File: src/rtl/uart_pkg.sv
// Shared register map, bit positions and FSM state type for the IOBUS UART transmitter.
package uart_pkg;

  localparam logic [1:0] REG_TXDATA  = 2'd0;
  localparam logic [1:0] REG_STATUS  = 2'd1;
  localparam logic [1:0] REG_DIVISOR = 2'd2;
  localparam logic [1:0] REG_CTRL    = 2'd3;

  localparam int unsigned STAT_BUSY    = 0;
  localparam int unsigned STAT_FULL    = 1;
  localparam int unsigned STAT_EMPTY   = 2;
  localparam int unsigned STAT_OVF     = 3;
  localparam int unsigned STAT_CNT_LSB = 4;

  localparam int unsigned CTRL_IRQ_EN   = 0;
  localparam int unsigned CTRL_IRQ_PEND = 1;
  localparam int unsigned CTRL_OVF_CLR  = 2;

  typedef enum logic [1:0] {IDLE, START, DATA, STOP} uart_tx_state_t;

endpackage

File: src/rtl/iobus_byte_fifo.sv
// Byte-wide show-ahead FIFO with synchronous clear; a pop frees a slot for a same-cycle push.
module iobus_byte_fifo #(
  parameter int unsigned DEPTH = 8
) (
  input  logic                     clk,
  input  logic                     clr,
  input  logic                     push,
  input  logic                     pop,
  input  logic [7:0]               din,
  output logic [7:0]               dout,
  output logic                     full,
  output logic                     empty,
  output logic [$clog2(DEPTH):0]   count
);

  localparam int unsigned AW = $clog2(DEPTH);

  logic [7:0]    mem [DEPTH];
  logic [AW-1:0] wr_ptr_q, rd_ptr_q;
  logic [AW:0]   count_q;
  logic          do_push, do_pop;

  assign full    = (count_q == (AW+1)'(DEPTH));
  assign empty   = (count_q == '0);
  assign count   = count_q;
  assign dout    = mem[rd_ptr_q];
  assign do_pop  = pop & ~empty;
  assign do_push = push & (~full | do_pop);

  always_ff @(posedge clk) begin
    if (do_push) mem[wr_ptr_q] <= din;
  end

  always_ff @(posedge clk) begin
    if (clr) begin
      wr_ptr_q <= '0;
      rd_ptr_q <= '0;
      count_q  <= '0;
    end else begin
      if (do_push) wr_ptr_q <= wr_ptr_q + 1'b1;
      if (do_pop)  rd_ptr_q <= rd_ptr_q + 1'b1;
      case ({do_push, do_pop})
        2'b10:   count_q <= count_q + 1'b1;
        2'b01:   count_q <= count_q - 1'b1;
        default: count_q <= count_q;
      endcase
    end
  end

endmodule

File: src/rtl/iobus_uart_tx.sv
// Memory-mapped 8N1 UART transmitter on the OTTER IOBUS with TX FIFO and drain interrupt.
module iobus_uart_tx
  import uart_pkg::*;
#(
  parameter logic [31:0]  BASE_ADDR       = 32'h1100_0100,
  parameter logic [15:0]  DEFAULT_DIVISOR = 16'd868,
  parameter int unsigned  FIFO_DEPTH      = 8
) (
  input  logic        CLK,
  input  logic        RESET,
  input  logic [31:0] IOBUS_ADDR,
  input  logic [31:0] IOBUS_OUT,
  input  logic        IOBUS_WR,
  output logic [31:0] IOBUS_IN,
  output logic        TX,
  output logic        INTR
);

  localparam int unsigned CW = $clog2(FIFO_DEPTH) + 1;

  uart_tx_state_t state_q;
  logic [15:0]    baud_q, divisor_q, div_m1;
  logic [2:0]     bit_q;
  logic [7:0]     shift_q, fifo_dout;
  logic           tx_q, intr_q, irq_en_q, irq_pend_q, ovf_q;
  logic           hit, wr_hit, push_req, ctrl_wr, pop, stop_done, irq_set, ovf_set;
  logic           fifo_full, fifo_empty;
  logic [CW-1:0]  fifo_count;
  logic [31:0]    cnt_wide, status;
  logic [3:0]     cnt_sat;
  logic [1:0]     offset;
  logic           unused_bits;

  assign hit         = (IOBUS_ADDR[31:4] == BASE_ADDR[31:4]);
  assign offset      = IOBUS_ADDR[3:2];
  assign wr_hit      = IOBUS_WR & hit;
  assign push_req    = wr_hit & (offset == REG_TXDATA);
  assign ctrl_wr     = wr_hit & (offset == REG_CTRL);
  assign pop         = (state_q == IDLE) & ~fifo_empty;
  assign unused_bits = ^{IOBUS_ADDR[1:0], IOBUS_OUT[31:16]};

  // A programmed divisor of 0 behaves as 1 cycle per bit.
  assign div_m1    = (divisor_q == 16'd0) ? 16'd0 : divisor_q - 16'd1;
  assign stop_done = (state_q == STOP) && (baud_q == 16'd0);
  assign irq_set   = stop_done & fifo_empty & ~push_req;
  assign ovf_set   = push_req & fifo_full & ~pop;

  iobus_byte_fifo #(
    .DEPTH (FIFO_DEPTH)
  ) u_fifo (
    .clk   (CLK),
    .clr   (RESET),
    .push  (push_req),
    .pop   (pop),
    .din   (IOBUS_OUT[7:0]),
    .dout  (fifo_dout),
    .full  (fifo_full),
    .empty (fifo_empty),
    .count (fifo_count)
  );

  // TX is registered from the current state, so the line lags the FSM by one cycle.
  always_ff @(posedge CLK) begin
    if (RESET) begin
      state_q <= IDLE;
      baud_q  <= '0;
      bit_q   <= '0;
      shift_q <= '0;
      tx_q    <= 1'b1;
    end else begin
      unique case (state_q)
        IDLE: begin
          tx_q <= 1'b1;
          if (!fifo_empty) begin
            shift_q <= fifo_dout;
            baud_q  <= div_m1;
            state_q <= START;
          end
        end
        START: begin
          tx_q <= 1'b0;
          if (baud_q == 16'd0) begin
            baud_q  <= div_m1;
            bit_q   <= '0;
            state_q <= DATA;
          end else begin
            baud_q <= baud_q - 16'd1;
          end
        end
        DATA: begin
          tx_q <= shift_q[0];
          if (baud_q == 16'd0) begin
            baud_q  <= div_m1;
            shift_q <= {1'b0, shift_q[7:1]};
            if (bit_q == 3'd7) state_q <= STOP;
            else               bit_q   <= bit_q + 3'd1;
          end else begin
            baud_q <= baud_q - 16'd1;
          end
        end
        STOP: begin
          tx_q <= 1'b1;
          if (baud_q == 16'd0) state_q <= IDLE;
          else                 baud_q  <= baud_q - 16'd1;
        end
        default: state_q <= IDLE;
      endcase
    end
  end

  always_ff @(posedge CLK) begin
    if (RESET) begin
      divisor_q  <= DEFAULT_DIVISOR;
      irq_en_q   <= 1'b0;
      irq_pend_q <= 1'b0;
      ovf_q      <= 1'b0;
      intr_q     <= 1'b0;
    end else begin
      if (wr_hit && offset == REG_DIVISOR) divisor_q <= IOBUS_OUT[15:0];
      if (ctrl_wr) irq_en_q <= IOBUS_OUT[CTRL_IRQ_EN];
      // Set wins over a same-cycle write-1-to-clear.
      if (irq_set)                               irq_pend_q <= 1'b1;
      else if (ctrl_wr && IOBUS_OUT[CTRL_IRQ_PEND]) irq_pend_q <= 1'b0;
      if (ovf_set)                               ovf_q <= 1'b1;
      else if (ctrl_wr && IOBUS_OUT[CTRL_OVF_CLR])  ovf_q <= 1'b0;
      intr_q <= irq_en_q & irq_pend_q;
    end
  end

  assign cnt_wide = 32'(fifo_count);
  assign cnt_sat  = (cnt_wide > 32'd15) ? 4'hF : cnt_wide[3:0];

  always_comb begin
    status                       = '0;
    status[STAT_BUSY]            = (state_q != IDLE);
    status[STAT_FULL]            = fifo_full;
    status[STAT_EMPTY]           = fifo_empty;
    status[STAT_OVF]             = ovf_q;
    status[STAT_CNT_LSB +: 4]    = cnt_sat;
  end

  always_comb begin
    IOBUS_IN = '0;
    if (hit) begin
      unique case (offset)
        REG_TXDATA:  IOBUS_IN = '0;
        REG_STATUS:  IOBUS_IN = status;
        REG_DIVISOR: IOBUS_IN = {16'd0, divisor_q};
        REG_CTRL: begin
          IOBUS_IN[CTRL_IRQ_EN]   = irq_en_q;
          IOBUS_IN[CTRL_IRQ_PEND] = irq_pend_q;
        end
        default:     IOBUS_IN = '0;
      endcase
    end
  end

  assign TX   = tx_q;
  assign INTR = intr_q;

endmodule

File: config.mk
export PLATFORM = asap7
export DESIGN_NAME = iobus_uart_tx
export DESIGN_NICKNAME = d
export VERILOG_FILES = /design/src/rtl/uart_pkg.sv /design/src/rtl/iobus_byte_fifo.sv /design/src/rtl/iobus_uart_tx.sv
export SDC_FILE = /design/constraint.sdc
export NUM_CORES = 1
export LEC_CHECK = 0
export BUFFER_PORTS_ARGS = -buffer_cell BUFx2_ASAP7_75t_R
export CAP_MARGIN = 20
export CORE_AREA = 2 2 21.4 12
export CORNER = TC
export DETAILED_ROUTE_END_ITERATION = 8
export DIE_AREA = 0 0 23.4 14
export GPL_ROUTABILITY_DRIVEN = 0
export PLACE_DENSITY = 0.83
export SLEW_MARGIN = 0
export SYNTH_ARGS = -nofsm -noshare
export SYNTH_HDL_FRONTEND = slang
export SYNTH_SLANG_ARGS = --single-unit
File: constraint.sdc
# times in ps, capacitances in fF
create_clock -name CLK -period 385 [get_ports CLK]
set_input_delay 19.25 -clock CLK [delete_from_list [all_inputs] [get_ports CLK]]
set_output_delay 19.25 -clock CLK [all_outputs]
set_load 1 [all_outputs]
==> flow_summary.json, run 1 <==
{
  "status": "finished, final reports clean",
  "finalCriticalPeriod_ps": 364,
  "ys_seq_area_share_pct": 36.4,
  "die-area_um2": 328,
  "tightest_slew_ps": 117,
  "layout_commonest_cell": "NAND2x1",
  "drv_cap": 0,
  "hold_class": "in -> reg",
  "rsz0062_at_grt": "false",
  "drcViolationCount": 0,
  "critPathMaxStageDelay_ps": 86,
  "vias": 7663,
  "rows": 36,
  "wl_mm": 2.24,
  "yosys.area_share.adder_pct": 0.201,
  "path_cells": "AND3x1 > AND3x1 > OR5x2 > OR4x2 > NAND2x1 > OA21x2",
  "io_buffers": 66,
  "cp_max_fo": 17,
  "diodes": 0,
  "synth_compound_area_share_pct": 24.5,
  "synth-xor-area-share_pct": 3.16,
  "overflow": 0,
  "die_h_um": 14,
  "grt_pass1_wl_mm": 3.45,
  "core_area_um2": 188,
  "cp-end-kind": "register",
  "skew_ps": 6.04,
  "areaGrowthSynthToFinish_pct": 12.4,
  "clkTransAtPathRegs_ps": 15,
  "cp.buffers_inverters": 0,
  "final_layout_size_suffix_gt1_share_pct": 40.7,
  "period_share_pct": 94.5,
  "post_dp_cell_area_um2": 105,
  "synth-simple-area-share_pct": 26.2,
  "detailed_place_hpwl_mm": 1.65,
  "viasPerCell": 7.67,
  "pre_cts_slack_ps": 20.4,
  "slew_headroom_pct": 63.5,
  "cp.required_ps": 456,
  "insertion_delay_ps": 85,
  "nFillCells": 920,
  "synth.distinct_cells": 35,
  "mostFrequentLayoutCells": "NAND2x1, DFFHQNx1, BUFx2",
  "critPathLaunchType": "register",
  "num-nets-final": 982,
  "wl_per_cell_um": 2.24,
  "synth_comb_area_leader": "simple AND/OR/NAND/NOR gates",
  "start_util_pct": 54.1,
  "setup_violations": 0,
  "crit_family": "simple AND/OR/NAND/NOR gates",
  "p_leak_nw": 115,
  "drt-initial-drc-count": 221,
  "clock-root-buffer": "BUFx4",
  "avgSynthCellArea_um2": 0.124,
  "drt_first_pass_iters": 4,
  "layout.area.seq_um2": 37.0,
  "cts_buffer_depth": 2,
  "power_density_nw_per_um2": 12400,
  "ant_nets": 0,
  "cts_inserted_buffers": 17,
  "track_usage_pct": 8.12,
  "worstSetupPathType": "reg -> reg",
  "synthCells": 817,
  "fin_ws_ps": 21.1,
  "synth_area_um2": 102,
  "hold_slack_ps": 3.48,
  "grt_pass1_vias": 6685,
  "tritoncts": "built",
  "worstPathArrival_ps": 434,
  "cts_num_sinks": 127,
  "tns_ps": 0,
  "multi_input_area_um2": 55.0,
  "io-pin-count": 101,
  "slowest_stage": "OR4x2",
  "finalHoldViolCount": 0,
  "ys_ff_latch": 127,
  "max_freq_mhz": 2750,
  "max-vdd-ir-drop_mv": 4.22,
  "crit_top_cell": "AND3x1",
  "ctsHtreeMaxLevel": 4,
  "dieWidth_um": 23.4,
  "grt_max_degree": 46,
  "drv_slew": 0,
  "ys.warnings.count": 1,
  "final_area_um2": 114
}
logic make-up (layout without fill, tap and decap cells):
kind of cell	after synthesis	after routing
adders and majority gates	1	1
xor gates and xnor gates	20	20
DFF	127	127
other	1	16
and+or+nand+nor	295	295
AOI/OAI and AO/OA	227	227
buffers and inverters	146	241
area by class of cell:
class | count | area share, %
tap | 72 | 1.84
timing repair buffer | 140 | 9.34
sequential | 127 | 32.4
clock inverter | 9 | 0.689
multi-input combinational | 543 | 48.1
clock buffer | 23 | 4.31
tie | 16 | 0.612
inverter | 69 | 2.64
stage by stage:
step / power, W / util, % / cells
4_1_cts: 0.00141 / 60.8 / 999
3_3_place_gp: 0.000959 / 56.0 / 921
3_5_place_dp: 0.000963 / 56.0 / 921
5_1_grt: 0.00146 / 60.8 / 999
6_report: 0.00142 / 60.8 / 999
2_1_floorplan: 0.000897 / - / 832
timing repair:
item / 4_1_cts / 5_1_grt
hold buffers: 46 / 0
gates resized for setup: 0 / 0
endpoints found under the hold margin: 88 / 0
setup buffers: 0 / 0
power by group:
group | switching (W) | internal [W] | leakage (nW)
clock | 0.000175 | 0.000279 | 8.37
sequential | 0.0000432 | 0.000459 | 27.6
combinational | 0.000240 | 0.000223 | 78.7
registers in the layout, indices dropped and copies added (netlist names), named ones only:
name             count
irq_pend_q           1
INTR                 1
u_fifo.rd_ptr_q      3
state_q              2
baud_q              16
ovf_q                1
shift_q              8
bit_q                3
u_fifo.count         4
u_fifo.wr_ptr_q      3
divisor_q           16
irq_en_q             1
u_fifo.mem          64
TX                   1
final timing paths:
kind                                 startpoint               end  slack [ps]  depth (start not counted)
worst max-delay path            u_fifo.count[1]  u_fifo.mem[7][6]          21                          6
worst min-delay path               IOBUS_OUT[2]      divisor_q[2]           3                          4
worst max register to register  u_fifo.count[1]  u_fifo.mem[7][6]          21                          6
worst min register to register       irq_pend_q              INTR          61                          2
routing by layer:
layer  up-vias  share of wire (%)  global-route usage [%]  wire, um
M7           -                  0                       0         0
M6           0                  0                       0         0
M5           0                2.9                    1.99        65
M4          68                 15                    3.24       343
M3         579                 39                    13.1       876
M2        4061                 43                    21.6       956
M1        2955                  -                       -         -
cells in the mapped netlist:
library cell	count	area share, %
AND5x1	2	0.23
TIELOx1	1	0.043
BUFx6f	6	0.86
NOR2x1	26	2.2
OR4x1	17	1.7
XNOR2x2	18	2.8
AO22x1	5	0.65
FAx1	1	0.20
AO221x1	7	1.0
AOI21x1	24	2.8
NOR3x1	1	0.16
OAI21x1	8	0.92
OR5x2	1	0.13
AND4x1	12	1.2
BUFx4f	4	0.46
AO32x1	5	0.57
OA211x2	60	6.9
OA21x2	78	7.8
XOR2x2	2	0.32
BUFx3	8	0.69
OR4x2	3	0.34
AND2x2	19	1.6
OA22x2	7	1.0
AND3x1	28	2.4
BUFx2	58	4.2
OR5x1	3	0.34
NAND3x1	1	0.16
AO21x1	32	2.8
AOI211x1	1	0.17
INVx1	69	3.0
DFFHQNx1	127	36
NAND2x1	138	12
BUFx12f	1	0.26
OR2x2	16	1.4
OR3x1	28	2.4
worst register-to-register path: stages (launching register included):
cell,delay [ps]
DFFHQNx1,64
AND3x1,35
AND3x1,29
OR5x2,83
OR4x2,88
NAND2x1,29
OA21x2,25
Note: power is estimated with default switching activity, not from simulation.
==> run 2: changes to the inputs <==
--- a/config.mk
+++ b/config.mk
@@ -5,14 +5,14 @@
 export SDC_FILE = /design/constraint.sdc
 export NUM_CORES = 1
 export LEC_CHECK = 0
-export BUFFER_PORTS_ARGS = -buffer_cell BUFx2_ASAP7_75t_R
 export CAP_MARGIN = 20
 export CORE_AREA = 2 2 21.4 12
 export CORNER = TC
 export DETAILED_ROUTE_END_ITERATION = 8
 export DIE_AREA = 0 0 23.4 14
+export DONT_BUFFER_PORTS = 1
 export GPL_ROUTABILITY_DRIVEN = 0
-export PLACE_DENSITY = 0.83
+export PLACE_DENSITY = 0.78
 export SLEW_MARGIN = 0
 export SYNTH_ARGS = -nofsm -noshare
 export SYNTH_HDL_FRONTEND = slang
==> flow_summary.json, run 2 (same netlist as run 1, synthesis figures left out) <==
{
  "slew_headroom_pct": 39.9,
  "mostFrequentLayoutCells": "NAND2x1, DFFHQNx1, BUFx2",
  "reg.largest.list": "u_fifo.mem (64), baud_q (16), divisor_q (16)",
  "grt_max_degree": 31,
  "max_freq_mhz": 2680,
  "detailed_place_hpwl_mm": 1.72,
  "start_util_pct": 54.1,
  "tns_ps": 0,
  "wl_m2_um": 946,
  "max-vdd-ir-drop_mv": 3.90,
  "wl_per_cell_um": 2.46,
  "rsz0062_at_grt": "false",
  "overflow": 0,
  "grt_pass1_wl_mm": 3.65,
  "layout_commonest_cell": "NAND2x1",
  "drt-initial-drc-count": 220,
  "clkPwrFrac_pct": 33.1,
  "viasPerCell": 7.97,
  "drcViolationCount": 0,
  "dieWidth_um": 23.4,
  "setup_violations": 0,
  "crit_top_cell": "AND3x1",
  "reg2reg_slack_ps": 11,
  "cts_buffer_depth": 2,
  "p_sw_w": 0.000450,
  "crit_cells": 7,
  "crit_end": "u_fifo.mem[1][2]",
  "critPathMaxStageDelay_ps": 86,
  "period_share_pct": 97.1,
  "path_cells": "AND3x1 > AND3x1 > OR5x2 > OR3x1 > NAND2x1 > OA21x2 > BUFx2",
  "reg2reg_depth": 7,
  "critPathLaunchType": "register",
  "drv_cap": 0,
  "final_layout_size_suffix_gt1_share_pct": 38.4,
  "slowest_stage": "OR3x1",
  "switching_share_pct": 31.2,
  "diodes": 0,
  "cp_max_fo": 15,
  "track_usage_pct": 8.62,
  "utilization_pct": 59.6,
  "ctsHtreeMaxLevel": 4,
  "power_density_nw_per_um2": 12900,
  "io_buffers": 0,
  "cp-startpoint": "u_fifo.count[0]",
  "cp-end-kind": "register",
  "wl_m4_um": 336,
  "cts_num_sinks": 127,
  "worstPathArrival_ps": 444,
  "num-nets-final": 946,
  "tritoncts": "built",
  "cp.required_ps": 455,
  "vias": 7673,
  "finalHoldViolCount": 0,
  "rows": 36,
  "total_power_w": 0.00144,
  "largest_reg_flops": 64,
  "die_h_um": 14,
  "cp.buffers_inverters": 1,
  "regToRegEndpoint": "u_fifo.mem[1][2]",
  "grt_pass1_vias": 7061,
  "crit_family": "simple AND/OR/NAND/NOR gates",
  "insertion_delay_ps": 84,
  "cts_inserted_buffers": 17,
  "p_leak_nw": 112,
  "die-area_um2": 328,
  "status": "finished, final reports clean",
  "ant_nets": 0,
  "worstSetupPathType": "reg -> reg",
  "drt_first_pass_iters": 4,
  "finalCriticalPeriod_ps": 374,
  "areaGrowthSynthToFinish_pct": 10.2,
  "clkTransAtPathRegs_ps": 16,
  "hold_class": "in -> reg",
  "io-pin-count": 101,
  "top_register": "u_fifo.mem",
  "tightest_slew_ps": 192,
  "drv_slew": 0,
  "skew_ps": 5.40,
  "hold_slack_ps": 6.20,
  "wl_m3_mm": 1.01,
  "p_int_w": 0.000991,
  "rr_startpoint": "u_fifo.count[0]",
  "power_frac_seq_pct": 34.7,
  "clock-root-buffer": "BUFx4",
  "wl_mm": 2.37,
  "pwr-share-comb_pct": 32.1,
  "core_area_um2": 188
}
run 2: cell type report:
cell class	count	area, um^2
tap	72	2.10
timing repair buffer	104	8.00
multi-input combinational	543	55.0
clock buffer	28	5.77
inverter	69	3.02
clock inverter	4	0.292
sequential	127	37.0
fill	881	75.9
tie	16	0.700
run 2: worst min-delay path by stage:
stage	from	to	slack (ps)	cells after the start
finish	IOBUS_WR	divisor_q[2]	6	4
global route	IOBUS_OUT[4]	divisor_q[4]	5	4
floorplan	IOBUS_OUT[10]	divisor_q[10]	39	1
CTS	IOBUS_WR	divisor_q[2]	4	4
detailed placement	RESET	bit_q[2]	18	1
global placement	RESET	bit_q[2]	19	1
run 2: power by group through the flow:
stage	registers (W)	logic, W	clock network, W
after floorplan	0.000502	0.000394	0
after CTS	0.000500	0.000456	0.000478
after global routing	0.000503	0.000481	0.000491
after detailed placement	0.000512	0.000439	0
after global placement	0.000510	0.000428	0
final	0.000501	0.000463	0.000478
run 2: repair_timing:
item / 4_1_cts / 5_1_grt
setup endpoints to repair: 0 / 2
setup buffers: 0 / 0
hold buffers: 79 / 0
hold endpoints to repair: 99 / 0
resized for setup: 0 / 1
run 2: worst reg2reg max path, stage by stage (launching register included):
cell and delay (ps):
DFFHQNx1 63, AND3x1 33, AND3x1 28, OR5x2 73
OR3x1 87, NAND2x1 33, OA21x2 25, BUFx2 18
run 2: metrics by stage:
stage	std cells	cell area, um^2	worst slack [ps]
after floorplan	832	102	31.2
after global placement	852	100	34.9
after detailed placement	852	100	26.2
after CTS	963	112	17.3
after global routing	963	112	0.982
final	963	112	11.2
run 2: per-layer routing:
layer / track usage [%] / share of wire [%]
M5: 2.15 / 3.2
M7: 0 / 0
M2: 21.2 / 40
M6: 0 / 0.042
M4: 3.62 / 14
M3: 15.2 / 43
==> run 3: changes to the inputs <==
--- a/config.mk
+++ b/config.mk
@@ -6,13 +6,14 @@
 export NUM_CORES = 1
 export LEC_CHECK = 0
 export CAP_MARGIN = 20
-export CORE_AREA = 2 2 21.4 12
+export CORE_AREA = 1 1 20.4 11
 export CORNER = TC
 export DETAILED_ROUTE_END_ITERATION = 8
-export DIE_AREA = 0 0 23.4 14
+export DIE_AREA = 0 0 21.4 12
 export DONT_BUFFER_PORTS = 1
 export GPL_ROUTABILITY_DRIVEN = 0
 export PLACE_DENSITY = 0.78
+export RECOVER_POWER = 50
 export SLEW_MARGIN = 0
 export SYNTH_ARGS = -nofsm -noshare
 export SYNTH_HDL_FRONTEND = slang
==> flow_summary.json, run 3 (same netlist as run 1, synthesis figures left out) <==
{
  "status": "finished, final reports clean",
  "cp_max_fo": 17,
  "tightest_slew_ps": 126,
  "wl_m4_um": 334,
  "finalHoldViolCount": 0,
  "drv_slew": 0,
  "die-area_um2": 257,
  "tritoncts": "built",
  "wl_m3_um": 932,
  "wl_mm": 2.21,
  "rr_startpoint": "u_fifo.count[2]",
  "power_density_nw_per_um2": 12500,
  "vias": 7640,
  "worstSetupPathType": "reg -> reg",
  "p_leak_nw": 110,
  "areaGrowthSynthToFinish_pct": 9.24,
  "worstHoldStart": "IOBUS_WR",
  "critPathLaunchType": "register",
  "rows": 36,
  "fin_ws_ps": 14.8,
  "grt_max_degree": 33,
  "core_area_um2": 188,
  "cp.required_ps": 456,
  "post_cts_resized": 0,
  "diodes": 0,
  "drt_first_pass_iters": 4,
  "num-nets-final": 944,
  "slew_headroom_pct": 60.6,
  "hold_class": "in -> reg",
  "drv_cap": 0,
  "cp-startpoint": "u_fifo.count[2]",
  "rsz0062_at_grt": "false",
  "largest_reg_flops": 64,
  "die_h_um": 12,
  "grt_pass1_vias": 7023,
  "cts_buffer_depth": 2,
  "reg.largest.list": "u_fifo.mem (64), baud_q (16), divisor_q (16)",
  "grt_pass1_wl_mm": 3.44,
  "wl_per_cell_um": 2.30,
  "layout.cells.non_filler": 960,
  "track_usage_pct": 10.4,
  "top_register": "u_fifo.mem",
  "overflow": 0,
  "io-pin-count": 101,
  "layout_commonest_cell": "NAND2x1",
  "clkTransAtPathRegs_ps": 14,
  "max-vdd-ir-drop_mv": 4.03,
  "period_share_pct": 96.2,
  "worstPathArrival_ps": 441,
  "ctsHtreeMaxLevel": 4,
  "start_util_pct": 54.1,
  "wl_m2_um": 885,
  "place_inst": 852,
  "pre_cts_slack_ps": 29.3,
  "finalCriticalPeriod_ps": 370,
  "skew_ps": 5.93,
  "clock-root-buffer": "BUFx4",
  "detailed_place_hpwl_mm": 1.58,
  "dieWidth_um": 21.4,
  "insertion_delay_ps": 84,
  "final_layout_size_suffix_gt1_share_pct": 38.0,
  "drcViolationCount": 0,
  "cts_inserted_buffers": 17,
  "max_freq_mhz": 2700,
  "setup_violations": 0,
  "viasPerCell": 7.96,
  "io_buffers": 0,
  "cts_num_sinks": 127,
  "ant_nets": 0,
  "tns_ps": 0,
  "mostFrequentLayoutCells": "NAND2x1, DFFHQNx1, BUFx2",
  "cp-end-kind": "register",
  "hold_slack_ps": 6.14,
  "drt-initial-drc-count": 238
}
==> run 3: cell types whose count changed in the layout (fill, tap and decap cells not counted), sizes merged <==
cell / change
INV: -3
==> run 3: routing by layer <==
metal	up-vias	part of all wire, %	global-route usage, %
M1	2878	-	-
M2	4036	40	26.2
M3	654	42	18.3
M4	72	15	4.46
M5	0	2.4	2.31
M6	0	0	0
M7	-	0	0
==> run 3: area by class of cell <==
cell class | instances | area (um^2)
Fill cell | 916 | 76.9
Multi-Input combinational cell | 543 | 55.0
Sequential cell | 127 | 37.0
Timing Repair Buffer | 102 | 7.71
Clock buffer | 30 | 5.38
Inverter | 69 | 3.02
Tap cell | 72 | 2.10
Tie cell | 16 | 0.700
Clock inverter | 1 | 0.0729
==> run 3: path summary, 6_finish.rpt <==
check             depth (start not counted)  slack [ps]               end
setup / recovery                          7          15  u_fifo.mem[7][6]
hold / removal                            4           6             ovf_q
setup reg to reg                          7          15  u_fifo.mem[7][6]
hold reg to reg                           2          62              INTR
==> run 3: what timing repair did <==
action,in CTS,in global routing
setup buffers,0,0
hold buffers,77,0
endpoints found under the hold margin,101,0
==> run 3: where the power goes <==
group	internal, W	switching (W)
Clock	0.000280	0.000155
Combinational	0.000213	0.000237
Sequential	0.000460	0.0000416
==> run 3: stage by stage <==
step                      instance area, um^2  total power [W]  utilization (%)
final                                     111          0.00139             59.1
after CTS                                 111          0.00138             59.2
after global routing                      111          0.00142             59.1
after global placement                    100         0.000934             53.3
after detailed placement                  100         0.000943             53.3
after floorplan                           102         0.000897                -
==> run 3: worst max-delay path: stages (launching register included) <==
cell	delay (ps)
DFFHQNx1	65
AND3x1	36
AND3x1	28
OR5x1	74
OR4x2	85
NAND2x1	23
OA21x2	24
BUFx2	17
